==> src/rtl/tt_serial_pkg.sv <==
// Shared definitions for the bit-serial adder tile: FSM encoding and the
// bidirectional pin map.
package tt_serial_pkg;

  typedef enum logic [1:0] {
    IDLE = 2'd0,
    RUN  = 2'd1,
    DONE = 2'd2
  } state_t;

  // Bit positions on uio_in / uio_out.
  localparam int IDX_LOAD_A = 0;
  localparam int IDX_LOAD_B = 1;
  localparam int IDX_START  = 2;
  localparam int IDX_BUSY   = 3;
  localparam int IDX_DONE   = 4;
  localparam int IDX_COUT   = 5;

  localparam logic [7:0] UIO_OE_MASK = 8'h38;

endpackage

==> src/rtl/ha_cell.sv <==
// Half-adder cell, the same arithmetic as the combinational half-adder tile.
module ha_cell (
  input  logic a,
  input  logic b,
  output logic s,
  output logic c
);

  assign s = a ^ b;
  assign c = a & b;

endmodule

==> src/rtl/tt_um_bit_serial_adder.sv <==
// Bit-serial adder tile: two operands are loaded, then added LSB-first one
// bit per enabled clock through a full adder built from two half-adder cells.
module tt_um_bit_serial_adder
  import tt_serial_pkg::*;
#(
  parameter int WIDTH = 8
) (
  input  logic       clk,
  input  logic       rst_n,
  input  logic       ena,
  input  logic [7:0] ui_in,
  output logic [7:0] uo_out,
  input  logic [7:0] uio_in,
  output logic [7:0] uio_out,
  output logic [7:0] uio_oe
);

  localparam int CNT_W = $clog2(WIDTH);
  localparam logic [CNT_W-1:0] LAST_BIT = CNT_W'(WIDTH - 1);

  // Handshake: load_a/load_b/start are level-sampled on each enabled edge in
  // IDLE or DONE; loads win over start; all three are ignored while busy.
  logic load_a, load_b, start, any_load;
  assign load_a   = uio_in[IDX_LOAD_A];
  assign load_b   = uio_in[IDX_LOAD_B];
  assign start    = uio_in[IDX_START];
  assign any_load = load_a | load_b;

  logic unused_bits;
  assign unused_bits = &{1'b0, uio_in[7:3], ui_in};

  state_t           state;
  logic [WIDTH-1:0] opa, opb, sum;
  logic             carry;
  logic [CNT_W-1:0] cnt;
  logic             busy, done, carry_out;

  // Per-bit full adder: two half adders plus an OR for the carry.
  logic ha0_s, ha0_c, fa_s, ha1_c, fa_c;

  ha_cell u_ha0 (
    .a (opa[0]),
    .b (opb[0]),
    .s (ha0_s),
    .c (ha0_c)
  );

  ha_cell u_ha1 (
    .a (ha0_s),
    .b (carry),
    .s (fa_s),
    .c (ha1_c)
  );

  assign fa_c = ha0_c | ha1_c;

  always_ff @(posedge clk) begin
    if (!rst_n) begin
      state     <= IDLE;
      opa       <= '0;
      opb       <= '0;
      sum       <= '0;
      carry     <= 1'b0;
      cnt       <= '0;
      busy      <= 1'b0;
      done      <= 1'b0;
      carry_out <= 1'b0;
    end else if (ena) begin
      case (state)
        IDLE, DONE: begin
          if (any_load) begin
            if (load_a) opa <= ui_in[WIDTH-1:0];
            if (load_b) opb <= ui_in[WIDTH-1:0];
            // sum and carry_out keep the previous result until the next start.
            state <= IDLE;
            done  <= 1'b0;
          end else if (start) begin
            state     <= RUN;
            sum       <= '0;
            carry     <= 1'b0;
            cnt       <= '0;
            busy      <= 1'b1;
            done      <= 1'b0;
            carry_out <= 1'b0;
          end
        end
        RUN: begin
          carry <= fa_c;
          opa   <= {1'b0, opa[WIDTH-1:1]};
          opb   <= {1'b0, opb[WIDTH-1:1]};
          sum   <= {fa_s, sum[WIDTH-1:1]};
          if (cnt == LAST_BIT) begin
            cnt       <= '0;
            state     <= DONE;
            busy      <= 1'b0;
            done      <= 1'b1;
            carry_out <= fa_c;
          end else begin
            cnt <= cnt + 1'b1;
          end
        end
        default: begin
          state <= IDLE;
          busy  <= 1'b0;
          done  <= 1'b0;
        end
      endcase
    end
  end

  assign uo_out = 8'(sum);
  assign uio_oe = UIO_OE_MASK;

  always_comb begin
    uio_out           = '0;
    uio_out[IDX_BUSY] = busy;
    uio_out[IDX_DONE] = done;
    uio_out[IDX_COUT] = carry_out;
  end

endmodule

==> config.mk <==
export PLATFORM = ihp-sg13g2
export DESIGN_NAME = tt_um_bit_serial_adder
export DESIGN_NICKNAME = d
export VERILOG_FILES = /design/src/rtl/tt_serial_pkg.sv /design/src/rtl/ha_cell.sv /design/src/rtl/tt_um_bit_serial_adder.sv
export SDC_FILE = /design/constraint.sdc
export NUM_CORES = 1
export LEC_CHECK = 0
export ABC_AREA = 1
export BUFFER_PORTS_ARGS = -buffer_cell sg13g2_buf_2
export CAP_MARGIN = 25
export CORE_MARGIN = 24
export CORE_UTILIZATION = 55
export CTS_BUF_LIST = sg13g2_buf_8 sg13g2_buf_16
export DETAILED_ROUTE_END_ITERATION = 10
export PLACE_DENSITY = 0.82
export SLEW_MARGIN = 20
export SYNTH_ARGS = -nofsm -noshare
export SYNTH_HDL_FRONTEND = slang
export SYNTH_HIERARCHICAL = 1
export SYNTH_SLANG_ARGS = --single-unit
==> constraint.sdc <==
create_clock -name clk -period 2.6 [get_ports clk]
set_clock_uncertainty 0.2 [all_clocks]
set_input_delay 0.52 -clock clk [delete_from_list [all_inputs] [get_ports clk]]
set_output_delay 0.52 -clock clk [all_outputs]
set_load 0.02 [all_outputs]
==> results.sh, run 1 <==
export IMPL_die_w_um=125.1
export IMPL_ant_nets=0
export IMPL_multi_input_area_um2=1272
export IMPL_max_slew_margin_pct=92.84
export IMPL_routed_via_count=1468
export IMPL_hold_viol=0
export IMPL_maxCapViolations=0
export IMPL_criticalPathCategory="reg2reg"
export IMPL_synth_largest_area_cell="dfrbpq_1"
export IMPL_worstSetupEndpointType="flop"
export IMPL_htree_levels=3
export IMPL_rsz0062_at_grt="false"
export IMPL_netlist_area_um2=3266
export IMPL_fillers=293
export IMPL_die_h_um=125.1
export IMPL_cts_buffer_depth=2
export IMPL_core_area_um2=5516
export IMPL_outcome="complete, no violations"
export IMPL_crit_fanout=7
export IMPL_period_needed_ps=1459
export IMPL_drt_metal2_wl_mm=2.928
export IMPL_dr_wl_metal3_mm=2.633
export IMPL_arrival_ps=1290
export IMPL_timing_final_crit_share_pct=56.13
export IMPL_yosysUniqueCellTypes=24
export IMPL_cp_required_ps=2430
export IMPL_drt_vias_per_instance=4.910
export IMPL_cts_sinks=32
export IMPL_ys_warn_count=5
export IMPL_port_buffers=24
export IMPL_pin_count=43
export IMPL_critical_path_max_stage_delay_ps=250
export IMPL_cp_start_kind="flop"
export IMPL_firstDrtPassIters=4
export IMPL_synth_most_common_cell="nor2_1"
export IMPL_wl_metal4_um=107
export IMPL_total_leakage_power_nw=119.9
export IMPL_start_util_pct=59.21
export IMPL_avgRoutedWirePerCell_um=18.96
export IMPL_wirelength_mm=5.668
export IMPL_setup_tns_ps=0
export IMPL_row_count=19
export IMPL_ys_ff_latch=32
export IMPL_p_per_area_nw_per_um2=323.1
export IMPL_grt_max_degree=9
export IMPL_drive_above_1_share_pct=16.39
export IMPL_slew_violations=0
export IMPL_hold_buffers=0
export IMPL_grt_overflow_total=0
export IMPL_reg2reg_slack_ps=1140
export IMPL_drtIter0Drc=82
export IMPL_tightest_slew_ps=179.6
export IMPL_max_clock_freq_mhz=685.3
export IMPL_grt_pass1_wl_mm=8.956
export IMPL_setup_viol=0
export IMPL_clockRootBuffer="buf_8"
export IMPL_antenna_found_initial=0
export IMPL_yosys_area_share_simple_pct=26.61
export IMPL_diodes=0
export IMPL_synth_common_cells="nor2_1, dfrbpq_1, inv_1, o21ai_1, nand2_1"
export IMPL_cts_tree="done"
export IMPL_hpwl_mm=4.592
export IMPL_power_total_mw=1.251
export IMPL_grt_usage_pct=5.236
export IMPL_drc=0
export IMPL_clkLatencyLatePin_ps=170
export IMPL_drv_fanout=0
export IMPL_synth_comb_area_leader="simple AND/OR/NAND/NOR gates"
export IMPL_cts_clk_slew_worst_paths_ps=20
export IMPL_cp_common_cell="buf_1"
export IMPL_synth_compound_area_share_pct=11.44
export IMPL_timing_critical_path_cells="nand2_2 -> buf_1 -> buf_1 -> buf_1 -> nand2_1 -> o21ai_1 -> nor2_1 -> nor3_1"
export IMPL_syn_to_final_growth_pct=18.56
export IMPL_well_tap_count=0
export IMPL_synth_flop_cell="dfrbpq_1"
export IMPL_synthXorXnorAreaFrac_pct=0.8889
export IMPL_cts_made_buffers=9
export IMPL_crit_slowest_cell="dfrbpq_1"
export IMPL_cts_resized=0
export IMPL_syn_area_per_cell_um2=13.96
export IMPL_nets=320
export IMPL_cts_setup_buffers=0
export IMPL_netlist_top_cells_area="dfrbpq_1, nor2_1, o21ai_1, nor3_1, nand2_1"
export IMPL_holdWs_ps=94.35
export IMPL_vdd_drop_max_mv=2.165
export IMPL_synth_top_cell_area_share_pct=48.00
export IMPL_synth_cells=234
export IMPL_yosysSeqAreaShare_pct=48.00
export IMPL_dieArea_um2=15640
export IMPL_muxShareOfSynthArea_pct=0
export IMPL_first_global_vias=1506
export IMPL_fin_util_pct=70.20
export IMPL_gp_congestion=0.4936
export IMPL_ff_latch_area_um2=1568
export IMPL_hp_class="reg2reg"
[cell usage in the layout (no fill, tap or decap), types with 5 or more instances in the layout]
cell and instances:
a21oi_1 14, buf_1 13, tiehi 35, o21ai_1 24, tielo 10, buf_8 9, nor2_1 41, nor3_1 18
nand2_1 19, dfrbpq_1 32, nand2_2 5, buf_2 24, nor2b_1 13, inv_1 24
[final cells by class]
class,instances,area share (%)
sequential,32,40.49
clock buffer,9,5.483
multi-input combinational,147,32.85
inverter,29,4.686
timing repair buffer,37,8.060
tie,45,8.435
[final timing paths]
check	startpoint	end	depth (start not counted)
setup / recovery	state[0]	opb[6]	8
hold / removal	opa[1]	opa[1]	2
setup reg to reg	state[0]	opb[6]	8
hold reg to reg	opa[1]	opa[1]	2
[metrics by stage]
stage,worst slack [ps],area [um^2],std cells
2_1_floorplan,1307,3578,277
3_3_place_gp,1025,3660,290
3_5_place_dp,990.9,3660,290
4_1_cts,1141,3872,299
5_1_grt,1015,3872,299
6_report,1141,3872,299
[flip-flops by register name, indices dropped and copies added, names as in the netlist]
signal and count:
cnt 3, carry_out 1, opb 8, uo_out 8, carry 1, state 2, opa 8, busy 1
[cells by family (layout without fill, tap and decap cells)]
logic type      Yosys count  in the layout
other cells               2             45
compound gates           40             40
simple gates            105            105
buf+inv                  53             75
xor+xnor                  2              2
flops                    32             32
[critical path, delay by kind of cell, from the launching register on]
family	cells	cell delay, ps
flip-flops	1	250
AND/OR/NAND/NOR	4	350
AO/OA/AOI/OAI	1	60
buffers and inverters	3	450
[power by group]
part	switching (mW)	internal, mW	total (mW)
logic	0.0889	0.0495	0.138
clock network	0.133	0.253	0.386
registers	0.0143	0.712	0.727
[metal layers]
layer | up-vias | track usage, % | part of all wire (%)
Metal5 | - | 0 | 0
Metal2 | 608 | 12.95 | 52
Metal3 | 21 | 8.492 | 46
Metal1 | 839 | - | -
Metal4 | 0 | 0 | 1.9
(Power assumes the default switching activity.)
==> run 2, diff against run 1 <==
- CORE_UTILIZATION: 55 -> 49
- PLACE_DENSITY: 0.82 -> 0.77
- clock period: 2.6 -> 1.2 ns (I/O delays scaled with it)
==> run 2 against run 1 <==
Compared with the run above: design area is 3.3% higher; first-iteration DRC count is 28% lower; critical path depth is 2 lower; non-clock buffer count is 10 higher; maximum frequency is 31% higher; combinational power is 130% higher; utilization is 5.3 points lower; wire length is 0.74% higher; hold slack worse by 42 ps; highest routed layer unchanged.
==> results.sh, run 2 (synthesized netlist as in run 1, its figures left out) <==
export IMPL_outcome="complete, no violations"
export IMPL_htree_levels=3
export IMPL_grt_pass1_wl_mm=9.129
export IMPL_slew_violations=0
export IMPL_mostFrequentLayoutCells="nor2_1, tiehi, dfrbpq_1"
export IMPL_ff_latch_area_um2=1571
export IMPL_rsz0062_at_grt="false"
export IMPL_wl_metal4_um=67
export IMPL_hold_viol=0
export IMPL_drv_fanout=0
export IMPL_total_leakage_power_nw=152.4
export IMPL_max_slew_margin_pct=93.24
export IMPL_cts_tree="done"
export IMPL_clockRootBuffer="buf_8"
export IMPL_dr_wl_metal3_mm=2.690
export IMPL_criticalPathCategory="reg2reg"
export IMPL_diodes=0
export IMPL_grt_overflow_total=0
export IMPL_pin_count=43
export IMPL_row_count=20
export IMPL_critPathBufInv=2
export IMPL_hold_buffers=0
export IMPL_critical_path_max_stage_delay_ps=210
export IMPL_vdd_drop_max_mv=4.542
export IMPL_p_per_area_nw_per_um2=682.9
export IMPL_avgRoutedWirePerCell_um=18.48
export IMPL_drtIter0Drc=59
export IMPL_well_tap_count=0
export IMPL_drc=0
export IMPL_port_buffers=24
export IMPL_gp_congestion=0.4959
export IMPL_cts_buffer_depth=2
export IMPL_first_global_vias=1584
export IMPL_crit_fanout=8
export IMPL_design_area_um2=4001
export IMPL_arrival_ps=960
export IMPL_nets=330
export IMPL_place_area_um2=3765
export IMPL_setup_viol=0
export IMPL_ant_nets=0
export IMPL_tightest_slew_ps=169.5
export IMPL_cts_made_buffers=9
export IMPL_start_util_pct=52.94
export IMPL_hp_class="in2reg"
export IMPL_maxCapViolations=0
export IMPL_clkLatencyLatePin_ps=170
export IMPL_critPathTopFamily="simple AND/OR/NAND/NOR gates"
export IMPL_multi_input_area_um2=1276
export IMPL_core_area_um2=6169
export IMPL_die_h_um=129.6
export IMPL_worstSetupEndpointType="flop"
export IMPL_placedCellCount=298
export IMPL_period_needed_ps=1117
export IMPL_grt_max_degree=9
export IMPL_fillers=343
export IMPL_max_clock_freq_mhz=895.6
export IMPL_drt_metal2_wl_mm=2.953
export IMPL_syn_to_final_growth_pct=22.50
export IMPL_timing_final_crit_share_pct=93.04
export IMPL_dieArea_um2=16810
export IMPL_routed_via_count=1540
export IMPL_hpwl_mm=4.575
export IMPL_setup_ws_ps=83.48
export IMPL_final_common_cell="nor2_1"
export IMPL_wirelength_mm=5.710
export IMPL_die_w_um=129.6
export IMPL_drt_vias_per_instance=4.984
export IMPL_drive_above_1_share_pct=19.09
export IMPL_antenna_found_initial=0
export IMPL_cp_required_ps=1040
export IMPL_timing_critical_path_cells="buf_1 -> nor2_1 -> nand2b_2 -> buf_4 -> o21ai_1 -> a21oi_1"
export IMPL_crit_slowest_cell="dfrbpq_2"
export IMPL_cts_sinks=32
export IMPL_fin_cells=309
export IMPL_preCtsSetupSlack_ps=-30.89
export IMPL_holdWs_ps=52.83
export IMPL_firstDrtPassIters=4
export IMPL_cts_clk_slew_worst_paths_ps=20
export IMPL_cp_start_kind="flop"
export IMPL_grt_usage_pct=4.734
run 2: cell count changes in the layout (fill, tap and decap cells not counted):
| cell | delta |
|---|---|
| buf_2 | +2 |
| buf_8 | +1 |
| buf_1 | +3 |
| dfrbpq_1 | -2 |
| nand2_1 | -1 |
| nand2_2 | +1 |
| dfrbpq_2 | +2 |
| buf_4 | +4 |
run 2: report_power, final:
group	internal (mW)	total (mW)	switching, mW
logic	0.125	0.321	0.196
registers	1.54	1.57	0.0298
clock network	0.548	0.837	0.288
total	2.22	2.73	0.514
run 2: path summary, 6_finish.rpt:
path	startpoint	to	slack [ps]	cells after the start
hold / removal	rst_n	state[0]	50	3
setup reg to reg	state[0]	opa[3]	80	6
hold reg to reg	opa[6]	opa[6]	100	2
setup / recovery	state[0]	opa[3]	80	6
run 2: area by class of cell:
class	instances	share of cell area, %
Tie cell	45	8.163
Multi-Input combinational cell	147	31.88
Sequential cell	32	39.27
Timing Repair Buffer	47	10.84
Inverter	29	4.535
Clock buffer	9	5.306
run 2: tightest hold or removal path: cells and delay by family:
kind,cells,cell delay [ps]
AO/OA/AOI/OAI,1,40
buffers and inverters,1,70
AND/OR/NAND/NOR,1,30
run 2: layer usage:
layer,vias to the layer above,share of wire (%),global-route usage [%]
Metal2,667,52,10.87
Metal4,0,1.2,0
Metal1,856,-,-
Metal5,-,0,0
Metal3,17,47,8.321
run 2: per-stage QoR:
step | total power, mW | util [%] | TNS, ps
after detailed placement | 1.898 | 61.03 | -197.4
final | 2.732 | 64.85 | 0
after global routing | 2.843 | 64.85 | 0
after global placement | 1.891 | 61.03 | -35.61
after floorplan | 1.814 | - | 0
after CTS | 2.741 | 64.50 | 0
run 2: repair_timing:
item	CTS	global route
setup buffers	0	2
pin swaps	0	1
resized for setup	1	3
setup endpoints to repair	11	14
==> run 3, diff against run 2 <==
- CORE_ASPECT_RATIO: not set -> 1.25
==> run 3 against run 2 <==
Compared with the run above: flip-flop and latch count is the same; global-route usage up 0.15 points; register-to-register slack worse by 40 ps; hold slack improved by 23 ps; via count barely moved; maximum frequency is 3.3% lower; sequential share of layout area is 0.75 points lower; power increased by 0.28%; combinational power is 4% higher; critical path type unchanged; critical endpoint is now opb[6].
==> results.sh, run 3 (synthesized netlist as in run 1, its figures left out) <==
export IMPL_core_area_um2=6343
export IMPL_total_leakage_power_nw=158.3
export IMPL_diodes=0
export IMPL_drtIter0Drc=96
export IMPL_firstDrtPassIters=4
export IMPL_port_buffers=24
export IMPL_design_area_um2=4088
export IMPL_pwr_share_seq_pct=57.5
export IMPL_syn_to_final_growth_pct=25.17
export IMPL_drc=0
export IMPL_timing_final_crit_share_pct=96.24
export IMPL_final_common_cell="nor2_1"
export IMPL_internal_power_mw=2.232
export IMPL_crit_fanout=6
export IMPL_hold_viol=0
export IMPL_preCtsSetupSlack_ps=-8.331
export IMPL_criticalPathCategory="reg2reg"
export IMPL_power_net_switching_mw=0.5082
export IMPL_wirelength_mm=5.592
export IMPL_routed_via_count=1541
export IMPL_rr_worst_depth=6
export IMPL_well_tap_count=0
export IMPL_clockRootBuffer="buf_8"
export IMPL_hp_class="in2reg"
export IMPL_drive_above_1_share_pct=20.25
export IMPL_drt_vias_per_instance=4.877
export IMPL_hold_buffers=0
export IMPL_die_h_um=139.3
export IMPL_cts_made_buffers=9
export IMPL_setup_viol=0
export IMPL_grt_overflow_total=0
export IMPL_grt_pass1_wl_mm=8.928
export IMPL_power_total_mw=2.740
export IMPL_cts_clk_slew_worst_paths_ps=20
export IMPL_p_comb_share_pct=12.2
export IMPL_antenna_found_initial=0
export IMPL_die_w_um=121.0
export IMPL_gp_congestion=0.4798
export IMPL_placedCellCount=304
export IMPL_grt_max_degree=9
export IMPL_r2r_end="opb[6]"
export IMPL_drv_fanout=0
export IMPL_worstSetupEndpointType="flop"
export IMPL_reg2reg_slack_ps=50
export IMPL_vdd_drop_max_mv=4.622
export IMPL_reg2reg_from="state[0]"
export IMPL_fin_cells=316
export IMPL_cp_required_ps=1030
export IMPL_slew_violations=0
export IMPL_cts_sinks=32
export IMPL_htree_levels=3
export IMPL_row_count=23
export IMPL_cp_start_kind="flop"
export IMPL_dieArea_um2=16860
export IMPL_pin_count=43
export IMPL_grt_usage_pct=4.884
export IMPL_tightest_slew_ps=152.1
export IMPL_place_area_um2=3827
export IMPL_swShare_pct=18.55
export IMPL_nets=337
export IMPL_arrival_ps=980
export IMPL_cts_buffer_depth=2
export IMPL_ant_nets=0
export IMPL_p_per_area_nw_per_um2=670.3
export IMPL_clkPwrFrac_pct=30.3
export IMPL_clkLatencyLatePin_ps=160
export IMPL_period_needed_ps=1155
export IMPL_first_global_vias=1530
export IMPL_setup_worst_path_end="opb[6]"
export IMPL_maxCapViolations=0
export IMPL_avgRoutedWirePerCell_um=17.70
export IMPL_hpwl_mm=4.453
export IMPL_holdWs_ps=76.05
export IMPL_max_clock_freq_mhz=865.9
export IMPL_cts_tree="done"
export IMPL_outcome="complete, no violations"
export IMPL_mostFrequentLayoutCells="nor2_1, tiehi, dfrbpq_1, buf_2"
export IMPL_start_util_pct=51.49
export IMPL_setup_ws_ps=45.09
export IMPL_startpoint="state[0]"
export IMPL_max_slew_margin_pct=93.93
[run 3: stage by stage]
step	TNS, ps	utilization (%)
finish	0	64.45
global route	-6.741	64.45
CTS	0	63.67
detailed placement	-15.94	60.33
global placement	-1.039	60.33
floorplan	0	-
[run 3: power by group through the flow]
stage                     logic [mW]  clock network, mW  registers (mW)
after floorplan                0.226                  0            1.59
after global placement         0.319                  0            1.58
after detailed placement       0.325                  0            1.58
after CTS                      0.328              0.854            1.57
after global routing           0.379              0.910            1.58
final                          0.335              0.829            1.58
[run 3: final cells by class]
| class | instances | area, um^2 |
|---|---|---|
| fill | 367 | 2255 |
| tie | 45 | 326.6 |
| sequential | 32 | 1575 |
| inverter | 29 | 181.4 |
| timing repair buffer | 54 | 513.5 |
| clock buffer | 9 | 212.3 |
| multi-input combinational | 147 | 1279 |
[run 3: worst min path at each step]
stage,from,endpoint,depth (start not counted)
3_5_place_dp,opa[6],opa[6],2
5_1_grt,rst_n,cnt[1],3
4_1_cts,ui_in[7],opa[7],3
3_3_place_gp,opa[3],opa[3],2
6_report,ui_in[7],opa[7],3
2_1_floorplan,opa[1],opa[1],2
[run 3: layer usage]
metal | global-route usage, % | routed length [um] | vias up
Metal5 | 0 | 0 | -
Metal4 | 0.05482 | 178 | 0
Metal3 | 7.709 | 2469 | 29
Metal2 | 12.23 | 2945 | 649
Metal1 | - | - | 863
[run 3: what timing repair did]
item,in CTS,in global routing
pin swaps,1,4
cloned,0,0
endpoints found under the setup margin,1,24
setup buffers,0,3
resized for setup,0,8
[run 3: critical path: stages, from the launching register on]
cell and delay, ps:
dfrbpq_2 210, buf_1 100, o21ai_1 150, buf_8 120
buf_2 80, nor2_1 40, nor3_1 110
